[src/rtl/dm_arbiter.sv]
`default_nettype none
// ============================================================================
// dm_arbiter : two-port (CPU / DMA-debug) arbiter for a 1024 x 32 data memory.
// Optional macro DM_ARB_FIXED_PRIO_EN: port 0 wins every tie (no round-robin).
// Revision 1.0
// ============================================================================
module dm_arbiter (
    input  logic        clk,
    input  logic        rst_n,

    input  logic        req0,
    input  logic [9:0]  addr0,
    input  logic [1:0]  wr0,
    input  logic [2:0]  read0,
    input  logic [31:0] din0,

    input  logic        req1,
    input  logic [9:0]  addr1,
    input  logic [1:0]  wr1,
    input  logic [2:0]  read1,
    input  logic [31:0] din1,

    output logic        gnt0,
    output logic        gnt1,
    output logic        done0,
    output logic        done1,
    output logic [31:0] rdata,

    output logic [9:0]  mem_addr,
    output logic [1:0]  mem_wr,
    output logic [2:0]  mem_read,
    output logic [31:0] mem_din,
    input  logic [31:0] mem_dout
);

    typedef enum logic [1:0] {
        S_IDLE  = 2'd0,
        S_ISSUE = 2'd1,
        S_RESP  = 2'd2
    } state_t;

    state_t      r_state;
    state_t      w_state_nxt;

    logic        r_port;
    logic [9:0]  r_addr;
    logic [1:0]  r_wr;
    logic [2:0]  r_read;
    logic [31:0] r_din;

    logic        w_any_req;
    logic        w_winner;
    logic        w_accept;

    assign w_any_req = req0 | req1;
    assign w_accept  = (r_state == S_IDLE) && w_any_req;

`ifndef DM_ARB_FIXED_PRIO_EN
    // Last-served port; resets to port 1 so port 0 takes the first tie.
    logic        r_last;

    always_ff @(posedge clk or negedge rst_n) begin
        if (!rst_n) begin
            r_last <= 1'b1;
        end else if (w_accept) begin
            r_last <= w_winner;
        end
    end
`endif

    always_comb begin
        w_winner = 1'b0;
        if (req0 && req1) begin
`ifdef DM_ARB_FIXED_PRIO_EN
            w_winner = 1'b0;
`else
            w_winner = ~r_last;
`endif
        end else if (req1) begin
            w_winner = 1'b1;
        end
    end

    always_ff @(posedge clk or negedge rst_n) begin
        if (!rst_n) begin
            r_state <= S_IDLE;
            r_port  <= 1'b0;
            r_addr  <= 10'd0;
            r_wr    <= 2'b00;
            r_read  <= 3'b000;
            r_din   <= 32'd0;
        end else begin
            r_state <= w_state_nxt;
            if (w_accept) begin
                r_port <= w_winner;
                r_addr <= w_winner ? addr1 : addr0;
                r_wr   <= w_winner ? wr1   : wr0;
                r_read <= w_winner ? read1 : read0;
                r_din  <= w_winner ? din1  : din0;
            end
        end
    end

    // Memory strobes are decoded from the state so an async reset in ISSUE
    // withdraws a pending write before the memory can sample it.
    always_comb begin
        w_state_nxt = r_state;
        gnt0        = 1'b0;
        gnt1        = 1'b0;
        done0       = 1'b0;
        done1       = 1'b0;
        rdata       = 32'd0;
        mem_wr      = 2'b00;
        mem_read    = 3'b000;
        case (r_state)
            S_IDLE: begin
                if (w_any_req) begin
                    w_state_nxt = S_ISSUE;
                end
            end
            S_ISSUE: begin
                w_state_nxt = S_RESP;
                gnt0        = ~r_port;
                gnt1        = r_port;
                mem_wr      = r_wr;
                mem_read    = r_read;
            end
            S_RESP: begin
                w_state_nxt = S_IDLE;
                done0       = ~r_port;
                done1       = r_port;
                rdata       = mem_dout;
            end
            default: begin
                w_state_nxt = S_IDLE;
            end
        endcase
    end

    assign mem_addr = r_addr;
    assign mem_din  = r_din;

endmodule
`default_nettype wire
[config.mk]
export PLATFORM = ihp-sg13g2
export DESIGN_NAME = dm_arbiter
export DESIGN_NICKNAME = d
export VERILOG_FILES = /design/src/rtl/dm_arbiter.sv
export SDC_FILE = /design/constraint.sdc
export NUM_CORES = 1
export LEC_CHECK = 0
export ABC_CLOCK_PERIOD_IN_PS = 1400
export BUFFER_PORTS_ARGS = -buffer_cell sg13g2_buf_2
export CAP_MARGIN = 20
export CORE_UTILIZATION = 49
export CTS_BUF_LIST = sg13g2_buf_8
export DETAILED_ROUTE_END_ITERATION = 16
export PLACE_DENSITY_LB_ADDON = 0.1
export REMOVE_ABC_BUFFERS = 1
export SYNTH_ARGS = -nofsm -noshare
export SYNTH_HDL_FRONTEND = slang
export SYNTH_SLANG_ARGS = --single-unit
[constraint.sdc]
create_clock -name clk -period 1.4 [get_ports clk]
set_clock_uncertainty 0.05 [all_clocks]
set_input_delay 0.14 -clock clk [delete_from_list [all_inputs] [get_ports clk]]
set_output_delay 0.14 -clock clk [all_outputs]
set_load 0.02 [all_outputs]
==> impl_results.md, run 1 <==
* CP dominant cell by count: buf_2
* Inserted Clock Buffers at 9
* Top_reg_cell synth: dfrbpq_1
* Worst r2r dst: mem_din[14]$_DFFE_PN0P_
* LEAKAGE at 239 nW
* Sequential share of the synthesized area at 45.7%
* Switching Share at 34.2%
* WL final at 16.8 mm
* Int Power at 4.63 mW
* Gate power share at 42.8%
* WHS Path Cells at 3
* Minimum clock period at 1.23 ns
* Clock Power Share at 11.8%
* CP endpoint kind: output pin
* P&R area growth vs syn at 39.9%
* Ratio of final minimum period to clock period at 88.0%
* Library cells used by synthesis at 16
* R2r setup slk at 0.24 ns
* Cell total after placement at 584
* Max-slew violations at 0
* Die H at 141 um
* Final setup viols at 0
* Setup TNS Final at 0 ns
* Util after Layout at 71.3%
* Initial antenna violation count at 0
* First-pass GRT wire length at 25.2 mm
* RSZ-0062 raised after global routing: false
* Hold_sp: din1[29]
* First DRT Iteration DRCs at 260
* P_sw at 2.41 mW
* # rows at 27
* Layout cell share with drive strength beyond 1 at 39.3%
* Cell Area, Synth at 5460 um2
* Ports at 213
* CP Data Arrival Time at 1.04 ns
* Cell Count, Final, Fillers Out at 598
* Post-synthesis register bit count at 51
* Final Hold Fails at 0
* Critical path cell sequence: nor2b_2, buf_2, buf_1, and2_1, buf_2
* P per Cell Area at 919 nW/um2
* Worst flop-to-flop path startpoint: r_state[1]$_DFFE_PN0P_
* Diode count at 0
* Post-Syn Instances at 342
* Final #Nets at 725
* Max Cap Viol at 0
* Cell taking the most area after synthesis: dfrbpq_1
* Clock Tree Buf Depth at 2
* GR Util All Layers at 11.3%
* Total congestion overflow at 0
* Via density at 6.03
* Post-DRT Antenna Nets at 0
* Clock slew at reported path FFs at 0.03 ns
* Resized cells post-CTS at 0
* Post-CTS Hold Buffers at 0
* Hold Path Class: in -> reg
* Worst skew pair latency at 0.17 ns
* Critical Path Start Type: flop
* # fillers at 555
* Die W at 141 um
* Max stage delay on crit path at 0.20 ns
* Slowest stage cell, crit path: dfrbpq_1
* WS Path Type: reg -> out
* Largest net degree at the start of global routing at 9
* Worst r2r path cells at 5
* Initial Util at 50.9%
* Post-synth top cells: 94 x nand4_1, 51 x dfrbpq_1, 49 x nand3_1, 49 x o21ai_1, 41 x and2_1
* Core area at 10700 um2
* Relative slew slack at 86.8%
* H-tree depth at 3
* Post-DR wirelength/cell at 28.1 um
* PortBufs at 212
* Achievable frequency at 812 MHz
* Clk sinks at 51
* DRT Pass-1 Iters at 5
* Max IR drop VDD at 20600 uV
* DRC viols at 0
* Flop pwr share at 45.3%
* Critical Path RT at 1.21 ns
* Synth warn at 1
* Cell with the most instances after synthesis: nand4_1
* CTS tree: done
* Root Driver: buf_8
* Routability cong. at 0.589
* Synth top area cells: dfrbpq_1 46%, nand4_1 19%, nand3_1 8.1%
* Hold endpoint: mem_din[29]$_DFFE_PN0P_
* Max-fanout violation count at 0
* Synth top area share at 45.7%
* Vias in the first global route at 3600
* CP max FO at 8
* Worst slew pin tran at 0.330 ns
* Post-CTS Setup Inserts at 0
* Die ar. at 19800 um2
* Dpl hpwl at 14.1 mm
* DR vias at 3606
* Synth Area per Inst at 16.0 um2
* Tapcells at 0
* Status: finished, final reports clean
==> sequential cells by signal, indices dropped and copies added, names as in the netlist <==
| name | count |
|---|---|
| mem_din | 32 |
| mem_addr | 10 |
| r_read | 3 |
| r_state | 2 |
| r_wr | 2 |
| r_last | 1 |
| r_port | 1 |
==> placed cells by master (no fill, tap or decap) <==
cell type and count:
buf_2 219, nand4_1 94, buf_1 68, dfrbpq_1 51
o21ai_1 49, nand3_1 49, and2_1 41, buf_8 10
inv_1 7, nor2_1 2, buf_4 2, nor2b_2 1
nor2b_1 1, nand2b_2 1, or2_1 1, nor2_2 1
nand2_2 1
==> cell type report <==
class                      instances  area [um2]  area share (%)
clock inverter                     5        27.2           0.356
multi-input combinational        241        2370            30.9
clock buffer                       9         212            2.78
sequential                        51        2500            32.7
timing repair buffer             290        2530            33.1
inverter                           2        10.9           0.142
==> per-layer routing <==
layer / vias up / wire length, um / global-route usage [%]
Metal5: - / 6 / 0
Metal3: 147 / 6880 / 16.3
Metal4: 2 / 804 / 0.307
Metal2: 1620 / 9130 / 30.4
Metal1: 1837 / - / -
==> power by group through the flow <==
stage	Sequential (mW)	Combinational [mW]	Clock (mW)
2_1_floorplan	3.46	1.18	0
3_3_place_gp	3.19	2.92	0
3_5_place_dp	3.21	2.99	0
4_1_cts	3.19	3.01	0.854
5_1_grt	3.25	3.27	0.911
6_report	3.19	3.01	0.833
==> worst max-delay path: cells and delay by family, from the launching register on <==
family,cells,cell delay [ns]
flip-flops,1,0.20
buffers and inverters,3,0.38
AND/OR/NAND/NOR,2,0.28
==> worst max-delay path by stage <==
stage,endpoint,from,cells after the start,slack (ns)
finish,rdata[14],r_state[1]$_DFFE_PN0P_,5,0.17
global route,rdata[2],r_state[1]$_DFFE_PN0P_,5,0.02
floorplan,mem_addr[0]$_DFFE_PN0P_,r_state[1]$_DFFE_PN0P_,3,-1.17
global placement,rdata[13],r_state[1]$_DFFE_PN0P_,5,0.30
detailed placement,rdata[2],r_state[1]$_DFFE_PN0P_,5,0.25
CTS,rdata[2],r_state[1]$_DFFE_PN0P_,5,0.06
==> cells by family after synthesis <==
logic type	share of synthesized area (%)
compound gates	8.13
buf+inv	11.1
flops	45.7
simple gates	35.1
==> through the flow <==
stage	cell area, um2	hold slack (ns)	worst slack, ns	total power [mW]
after floorplan	4870	0.187	-1.17	4.64
after global placement	7400	0.260	0.299	6.12
after detailed placement	7400	0.263	0.255	6.20
after CTS	7640	0.0911	0.0642	7.05
after global routing	7650	0.0943	0.0218	7.43
final	7650	0.105	0.168	7.03
Note: power is estimated with default switching activity, not from simulation.
==> run 2, diff against run 1 <==
ABC_CLOCK_PERIOD_IN_PS = 1000   (was 1400)
CORE_UTILIZATION = 41   (was 49)
clock period = 1 ns   (was 1.4 ns; I/O delays follow)
==> run 2 against run 1 <==
Net effect:
- clock power rose by 45%
- hold slack lost 0.042 ns
- cell count rose by 4.0%
- register-to-register slack worse by 0.24 ns
- global-route usage shrank 0.80 points
- wire length rose by 9.3%
- sequential power up 41%
- critical endpoint is now rdata[0]
- first-iteration DRC count shrank 11%
- utilization is 1.6 points lower
- the flow now finishes with violations (negative setup slack)
==> impl_results.md, run 2 (synthesis results as in run 1) <==
* Ports at 213 (unchanged)
* CP max FO at 8 (unchanged)
* Metal2 Routed Length at 10.3 mm (+13%)
* # rows at 30 (+11%)
* GR Util All Layers at 10.5% (-0.80 points)
* DP Area at 7770 um2 (+4.9%)
* Final Hold Fails at 0 (unchanged)
* DRT Pass-1 Iters at 4 (-1)
* Cell total after placement at 596 (+2.1%)
* Critical Path RT at 0.85 ns (-0.36 ns)
* Achievable frequency at 973 MHz
* CP endpoint kind: output pin
* Violated checks: negative setup slack
* CTS tree: done
* Clock Tree Buf Depth at 2 (unchanged)
* Pwr Total at 12.1 mW (+72%)
* Max-slew violations at 0 (unchanged)
* First-pass GRT wire length at 26.7 mm (+6.1%)
* Multi-input logic area at 2380 um2 (+0.77%)
* PortBufs at 212 (unchanged)
* Register area at 2500 um2 (+0.22%)
* Most frequent cells in the layout: 203 x buf_2, 94 x nand4_1, 69 x buf_8
* Via density at 5.96 (-1.2%)
* DRC viols at 0 (unchanged)
* Critical Path Start Type: flop
* WS Path Type: reg -> out
* Metal3 wire length at 7.60 mm (+11%)
* Max IR drop VDD at 16900 uV (-18%)
* Largest net degree at the start of global routing at 9 (unchanged)
* Critical path cell sequence: nor2b_2, buf_8, buf_8, and2_1, buf_8
* Post-DRT Antenna Nets at 0 (unchanged)
* Dpl hpwl at 14.5 mm (+2.7%)
* Worst skew pair latency at 0.17 ns (about the same)
* Vias in the first global route at 3823 (+6.2%)
* First DRT Iteration DRCs at 232 (-11%)
* Max Cap Viol at 0 (unchanged)
* Clk sinks at 51 (unchanged)
* DR top layer: Metal5
* CP dominant cell by count: buf_8
* DR vias at 3705 (+2.7%)
* Initial antenna violation count at 0 (unchanged)
* P per Cell Area at 1330 nW/um2 (+45%)
* LEAKAGE at 336 nW (+41%)
* Status: finished, violations left
* Max-fanout violation count at 0 (unchanged)
* Diode count at 0 (unchanged)
* Final #Nets at 749 (+3.3%)
* H-tree depth at 3 (unchanged)
* Ratio of final minimum period to clock period at 103%
* CP top delay family: buffers and inverters
* Root Driver: buf_8
* Die W at 150 um (+7.0%)
* Total congestion overflow at 0 (unchanged)
* Minimum clock period at 1.03 ns
* CP Data Arrival Time at 0.88 ns (-0.16 ns)
* Die ar. at 22600 um2 (+14%)
* Hold Path Class: in -> reg
* Metal4 WL at 410 um (-49%)
* Relative slew slack at 93.4% (+6.6 points)
* Max stage delay on crit path at 0.19 ns (about the same)
* Worst Path Buf+Inv at 3 (unchanged)
* Core area at 13000 um2 (+21%)
* WL final at 18.4 mm (+9.3%)
* Inserted Clock Buffers at 9 (unchanged)
* Post-DR wirelength/cell at 29.5 um (+5.0%)
* Post-CTS Hold Buffers at 0 (unchanged)
* Fin area at 9070 um2 (+19%)
* Final setup viols at 37 (+37)
* P&R area growth vs syn at 65.9%
* Final setup margin at -0.0278 ns (-0.196 ns)
* Clock slew at reported path FFs at 0.03 ns (about the same)
* Largest register FFs at 32 (unchanged)
* Worst slew pin tran at 0.165 ns (-0.164 ns)
* Initial Util at 42.0% (-8.9 points)
* Layout cell share with drive strength beyond 1 at 48.2% (+8.9 points)
* Commonest non-fill, non-tap cell in the layout: buf_2
* Die H at 150 um (+7.0%)
* Cell Count, Final, Fillers Out at 622 (+4.0%)
* # fillers at 649 (+17%)
* Tapcells at 0 (unchanged)
* RSZ-0062 raised after global routing: true
* Routability cong. at 0.578 (-1.7%)
* Slowest stage cell, crit path: dfrbpq_2
[run 2: cell types whose count changed in the layout (fill, tap and decap cells not counted), sizes merged]
cell  previous run  this run
buf            299       323
[run 2: worst paths after layout]
kind | end | cells past startpoint | from | slack (ns)
min in group asynchronous | mem_din[0]$_DFFE_PN0P_ | 1 | rst_n | 0.11
setup reg to reg | mem_din[19]$_DFFE_PN0P_ | 8 | r_state[1]$_DFFE_PN0P_ | 0
setup / recovery | rdata[0] | 5 | r_state[1]$_DFFE_PN0P_ | -0.03
hold reg to reg | r_state[1]$_DFFE_PN0P_ | 1 | r_state[1]$_DFFE_PN0P_ | 0.25
hold / removal | mem_din[8]$_DFFE_PN0P_ | 3 | din1[8] | 0.06
max in group asynchronous | mem_din[3]$_DFFE_PN0P_ | 3 | rst_n | 0.46
[run 2: metal layers]
layer,up-vias,GRT usage [%]
Metal1,1884,-
Metal2,1725,27.7
Metal3,92,15.7
Metal4,4,0.0815
Metal5,-,0
[run 2: power breakdown]
group	internal, mW	switching [mW]	total [mW]
sequential	4.14	0.359	4.49
clock	0.678	0.530	1.21
combinational	3.46	2.91	6.37
total	8.27	3.80	12.1
[run 2: cell type report]
cell class                 count  area share [%]
timing repair buffer         314            43.3
sequential                    51            27.6
multi-input combinational    241            26.3
clock buffer                   9            2.34
clock inverter                 5           0.300
inverter                       2           0.120
[run 2: worst reg2reg max path: stages (launching register included)]
cell,delay [ns]
dfrbpq_2,0.19
buf_1,0.07
nor2_2,0.09
buf_8,0.11
buf_16,0.07
buf_16,0.07
buf_16,0.07
nand4_1,0.12
nand3_1,0.05
[run 2: through the flow]
step / worst slack, ns / TNS, ns / hold slack, ns / utilization (%)
4_1_cts: -0.0380 / -0.768 / 0.0522 / 65.7
2_1_floorplan: -1.57 / -83.09 / 0.147 / -
3_3_place_gp: 0.0443 / 0 / 0.241 / 59.5
5_1_grt: -0.0912 / -4.00 / 0.0455 / 69.7
3_5_place_dp: -0.256 / -1.74 / 0.245 / 59.7
6_report: -0.0278 / -0.466 / 0.0632 / 69.7
[run 2: timing repair]
| item | 4_1_cts | 5_1_grt |
|---|---|---|
| pin swaps | 30 | 82 |
| setup buffers | 4 | 9 |
| gates resized for setup | 50 | 52 |
| endpoints found under the setup margin | 58 | 77 |
| gates cloned | 0 | 0 |
==> run 3, diff against run 2 <==
PLACE_DENSITY_LB_ADDON = 0.08   (was 0.1)
SLEW_MARGIN = 10   (was default)
==> run 3 against run 2 <==
Net effect:
- the run still ends with negative setup slack unresolved
- cell area increased by 0.34%
- critical path depth unchanged
- maximum frequency decreased by 4.1%
- highest routed layer is now Metal4
==> impl_results.md, run 3 (synthesis results as in run 1) <==
* Status: finished, violations left
* Violated checks: negative setup slack
* Largest register FFs at 32 (unchanged)
* Via density at 6.08 (+2.1%)
* Minimum clock period at 1.07 ns (+0.0443 ns)
* Ports at 213 (unchanged)
* Die W at 150 um (unchanged)
* First DRT Iteration DRCs at 331 (+43%)
* Layout cell share with drive strength beyond 1 at 47.6% (-0.62 points)
* # rows at 30 (unchanged)
* Initial Util at 42.0% (unchanged)
* Worst hold slack at 0.0645 ns (+0.00133 ns)
* Final setup margin at -0.0721 ns (-0.0443 ns)
* Post-DR wirelength/cell at 29.4 um (-0.62%)
* DR vias at 3818 (+3.0%)
* Final setup viols at 35 (-5.4%)
* H-tree depth at 3 (unchanged)
* Max-slew violations at 0 (unchanged)
* Critical Path Start Type: flop
* DRC viols at 0 (unchanged)
* Vias in the first global route at 3802 (-0.55%)
* RSZ-0062 raised after global routing: true
* First-pass GRT wire length at 25.8 mm (-3.5%)
* P&R area growth vs syn at 66.5%
* Final #Nets at 755 (+0.80%)
* Clock slew at reported path FFs at 0.03 ns (about the same)
* PortBufs at 212 (unchanged)
* Pwr Total at 12.4 mW (+2.4%)
* Max IR drop VDD at 16600 uV (-1.8%)
* Post-CTS Hold Buffers at 0 (unchanged)
* Routability cong. at 0.557 (-3.6%)
* Total congestion overflow at 0 (unchanged)
* Largest net degree at the start of global routing at 9 (unchanged)
* WS Path Type: reg -> out
* P per Cell Area at 1360 nW/um2 (+2.1%)
* Die ar. at 22600 um2 (unchanged)
* Clock Tree Buf Depth at 2 (unchanged)
* Max-fanout violation count at 0 (unchanged)
* Root Driver: buf_8
* Dpl hpwl at 14.4 mm (-0.75%)
* Achievable frequency at 933 MHz (-4.1%)
* # fillers at 651 (+0.31%)
* Final Hold Fails at 0 (unchanged)
* Tapcells at 0 (unchanged)
* Worst slew pin tran at 0.234 ns (+0.0688 ns)
* Worst skew pair latency at 0.18 ns (about the same)
* R2r setup slk at -0.01 ns (about the same)
* Ratio of final minimum period to clock period at 107% (+4.4 points)
* LEAKAGE at 335 nW (-0.38%)
* Inserted Clock Buffers at 9 (unchanged)
* CP max FO at 8 (unchanged)
* DRT Pass-1 Iters at 5 (+1)
* Max Cap Viol at 0 (unchanged)
* GR Util All Layers at 10.1% (-0.38 points)
* Fin area at 9100 um2 (+0.34%)
* CP endpoint kind: output pin
* Core area at 13000 um2 (unchanged)
* Initial antenna violation count at 0 (unchanged)
* Die H at 150 um (unchanged)
* WL final at 18.4 mm (+0.34%)
* CP Data Arrival Time at 0.92 ns (+0.04 ns)
* Clk sinks at 51 (unchanged)
* Commonest non-fill, non-tap cell in the layout: buf_2
* Relative slew slack at 90.7% (-2.7 points)
* Setup TNS Final at -1.36 ns (-0.889 ns)
* Diode count at 0 (unchanged)
* Most frequent cells in the layout: 210 x buf_2, 94 x nand4_1, 66 x buf_8
* Critical Path RT at 0.85 ns (about the same)
* DP Area at 7730 um2 (-0.51%)
* Hold Path Class: in -> reg
* Post-DRT Antenna Nets at 0 (unchanged)
* CTS tree: done
==> run 3: cell types whose count changed in the layout (fill, tap and decap cells not counted), sizes merged <==
cell,change
buf,+6
==> run 3: final cells by class <==
cell class,count,area [um2],area share (%)
Clock inverter,5,27.2,0.299
Timing Repair Buffer,320,3970,43.6
Sequential cell,51,2500,27.5
Clock buffer,9,212,2.33
Inverter,2,10.9,0.120
Multi-Input combinational cell,241,2380,26.2
==> run 3: where the power goes <==
group / internal (mW) / switching [mW]
sequential: 4.13 / 0.350
clock: 0.678 / 0.515
combinational: 3.72 / 2.97
==> run 3: what timing repair did <==
item                                    in CTS  in global routing
pin swaps                                   19                125
setup buffers                                5                 17
endpoints found under the setup margin      38                 83
hold endpoints to repair                     0                  0
resized for setup                           26                 78
==> run 3: critical path: stages, from the launching register on <==
cell	delay, ns
dfrbpq_2	0.18
buf_2	0.08
buf_2	0.08
nor2b_2	0.15
and2_2	0.17
buf_8	0.08
==> run 3: metal layers <==
layer   wire length [um]  global-route usage, %  up-vias
Metal5                 0                      0        -
Metal4               709                      0        0
Metal3              7670                   15.7      123
Metal2             10100                   25.9     1791
Metal1                 -                      -     1904
==> run 3: stage by stage <==
| stage | utilization [%] | instances | setup slack, ns |
|---|---|---|---|
| after global placement | 59.3 | 591 | 0.0423 |
| after floorplan | - | 294 | -1.57 |
| after detailed placement | 59.4 | 592 | -0.0835 |
| final | 69.9 | 628 | -0.0721 |
| after CTS | 63.4 | 611 | -0.0591 |
| after global routing | 69.9 | 628 | -0.122 |
==> run 3: path summary, 6_finish.rpt <==
kind	from	end	cells past startpoint
max in group asynchronous	rst_n	mem_din[13]$_DFFE_PN0P_	2
worst max register to register	r_state[1]$_DFFE_PN0P_	mem_din[7]$_DFFE_PN0P_	7
worst min register to register	mem_din[14]$_DFFE_PN0P_	mem_din[14]$_DFFE_PN0P_	2
worst max-delay path	r_state[1]$_DFFE_PN0P_	gnt0	5
min in group asynchronous	rst_n	mem_addr[4]$_DFFE_PN0P_	1
worst min-delay path	din1[5]	mem_din[5]$_DFFE_PN0P_	3
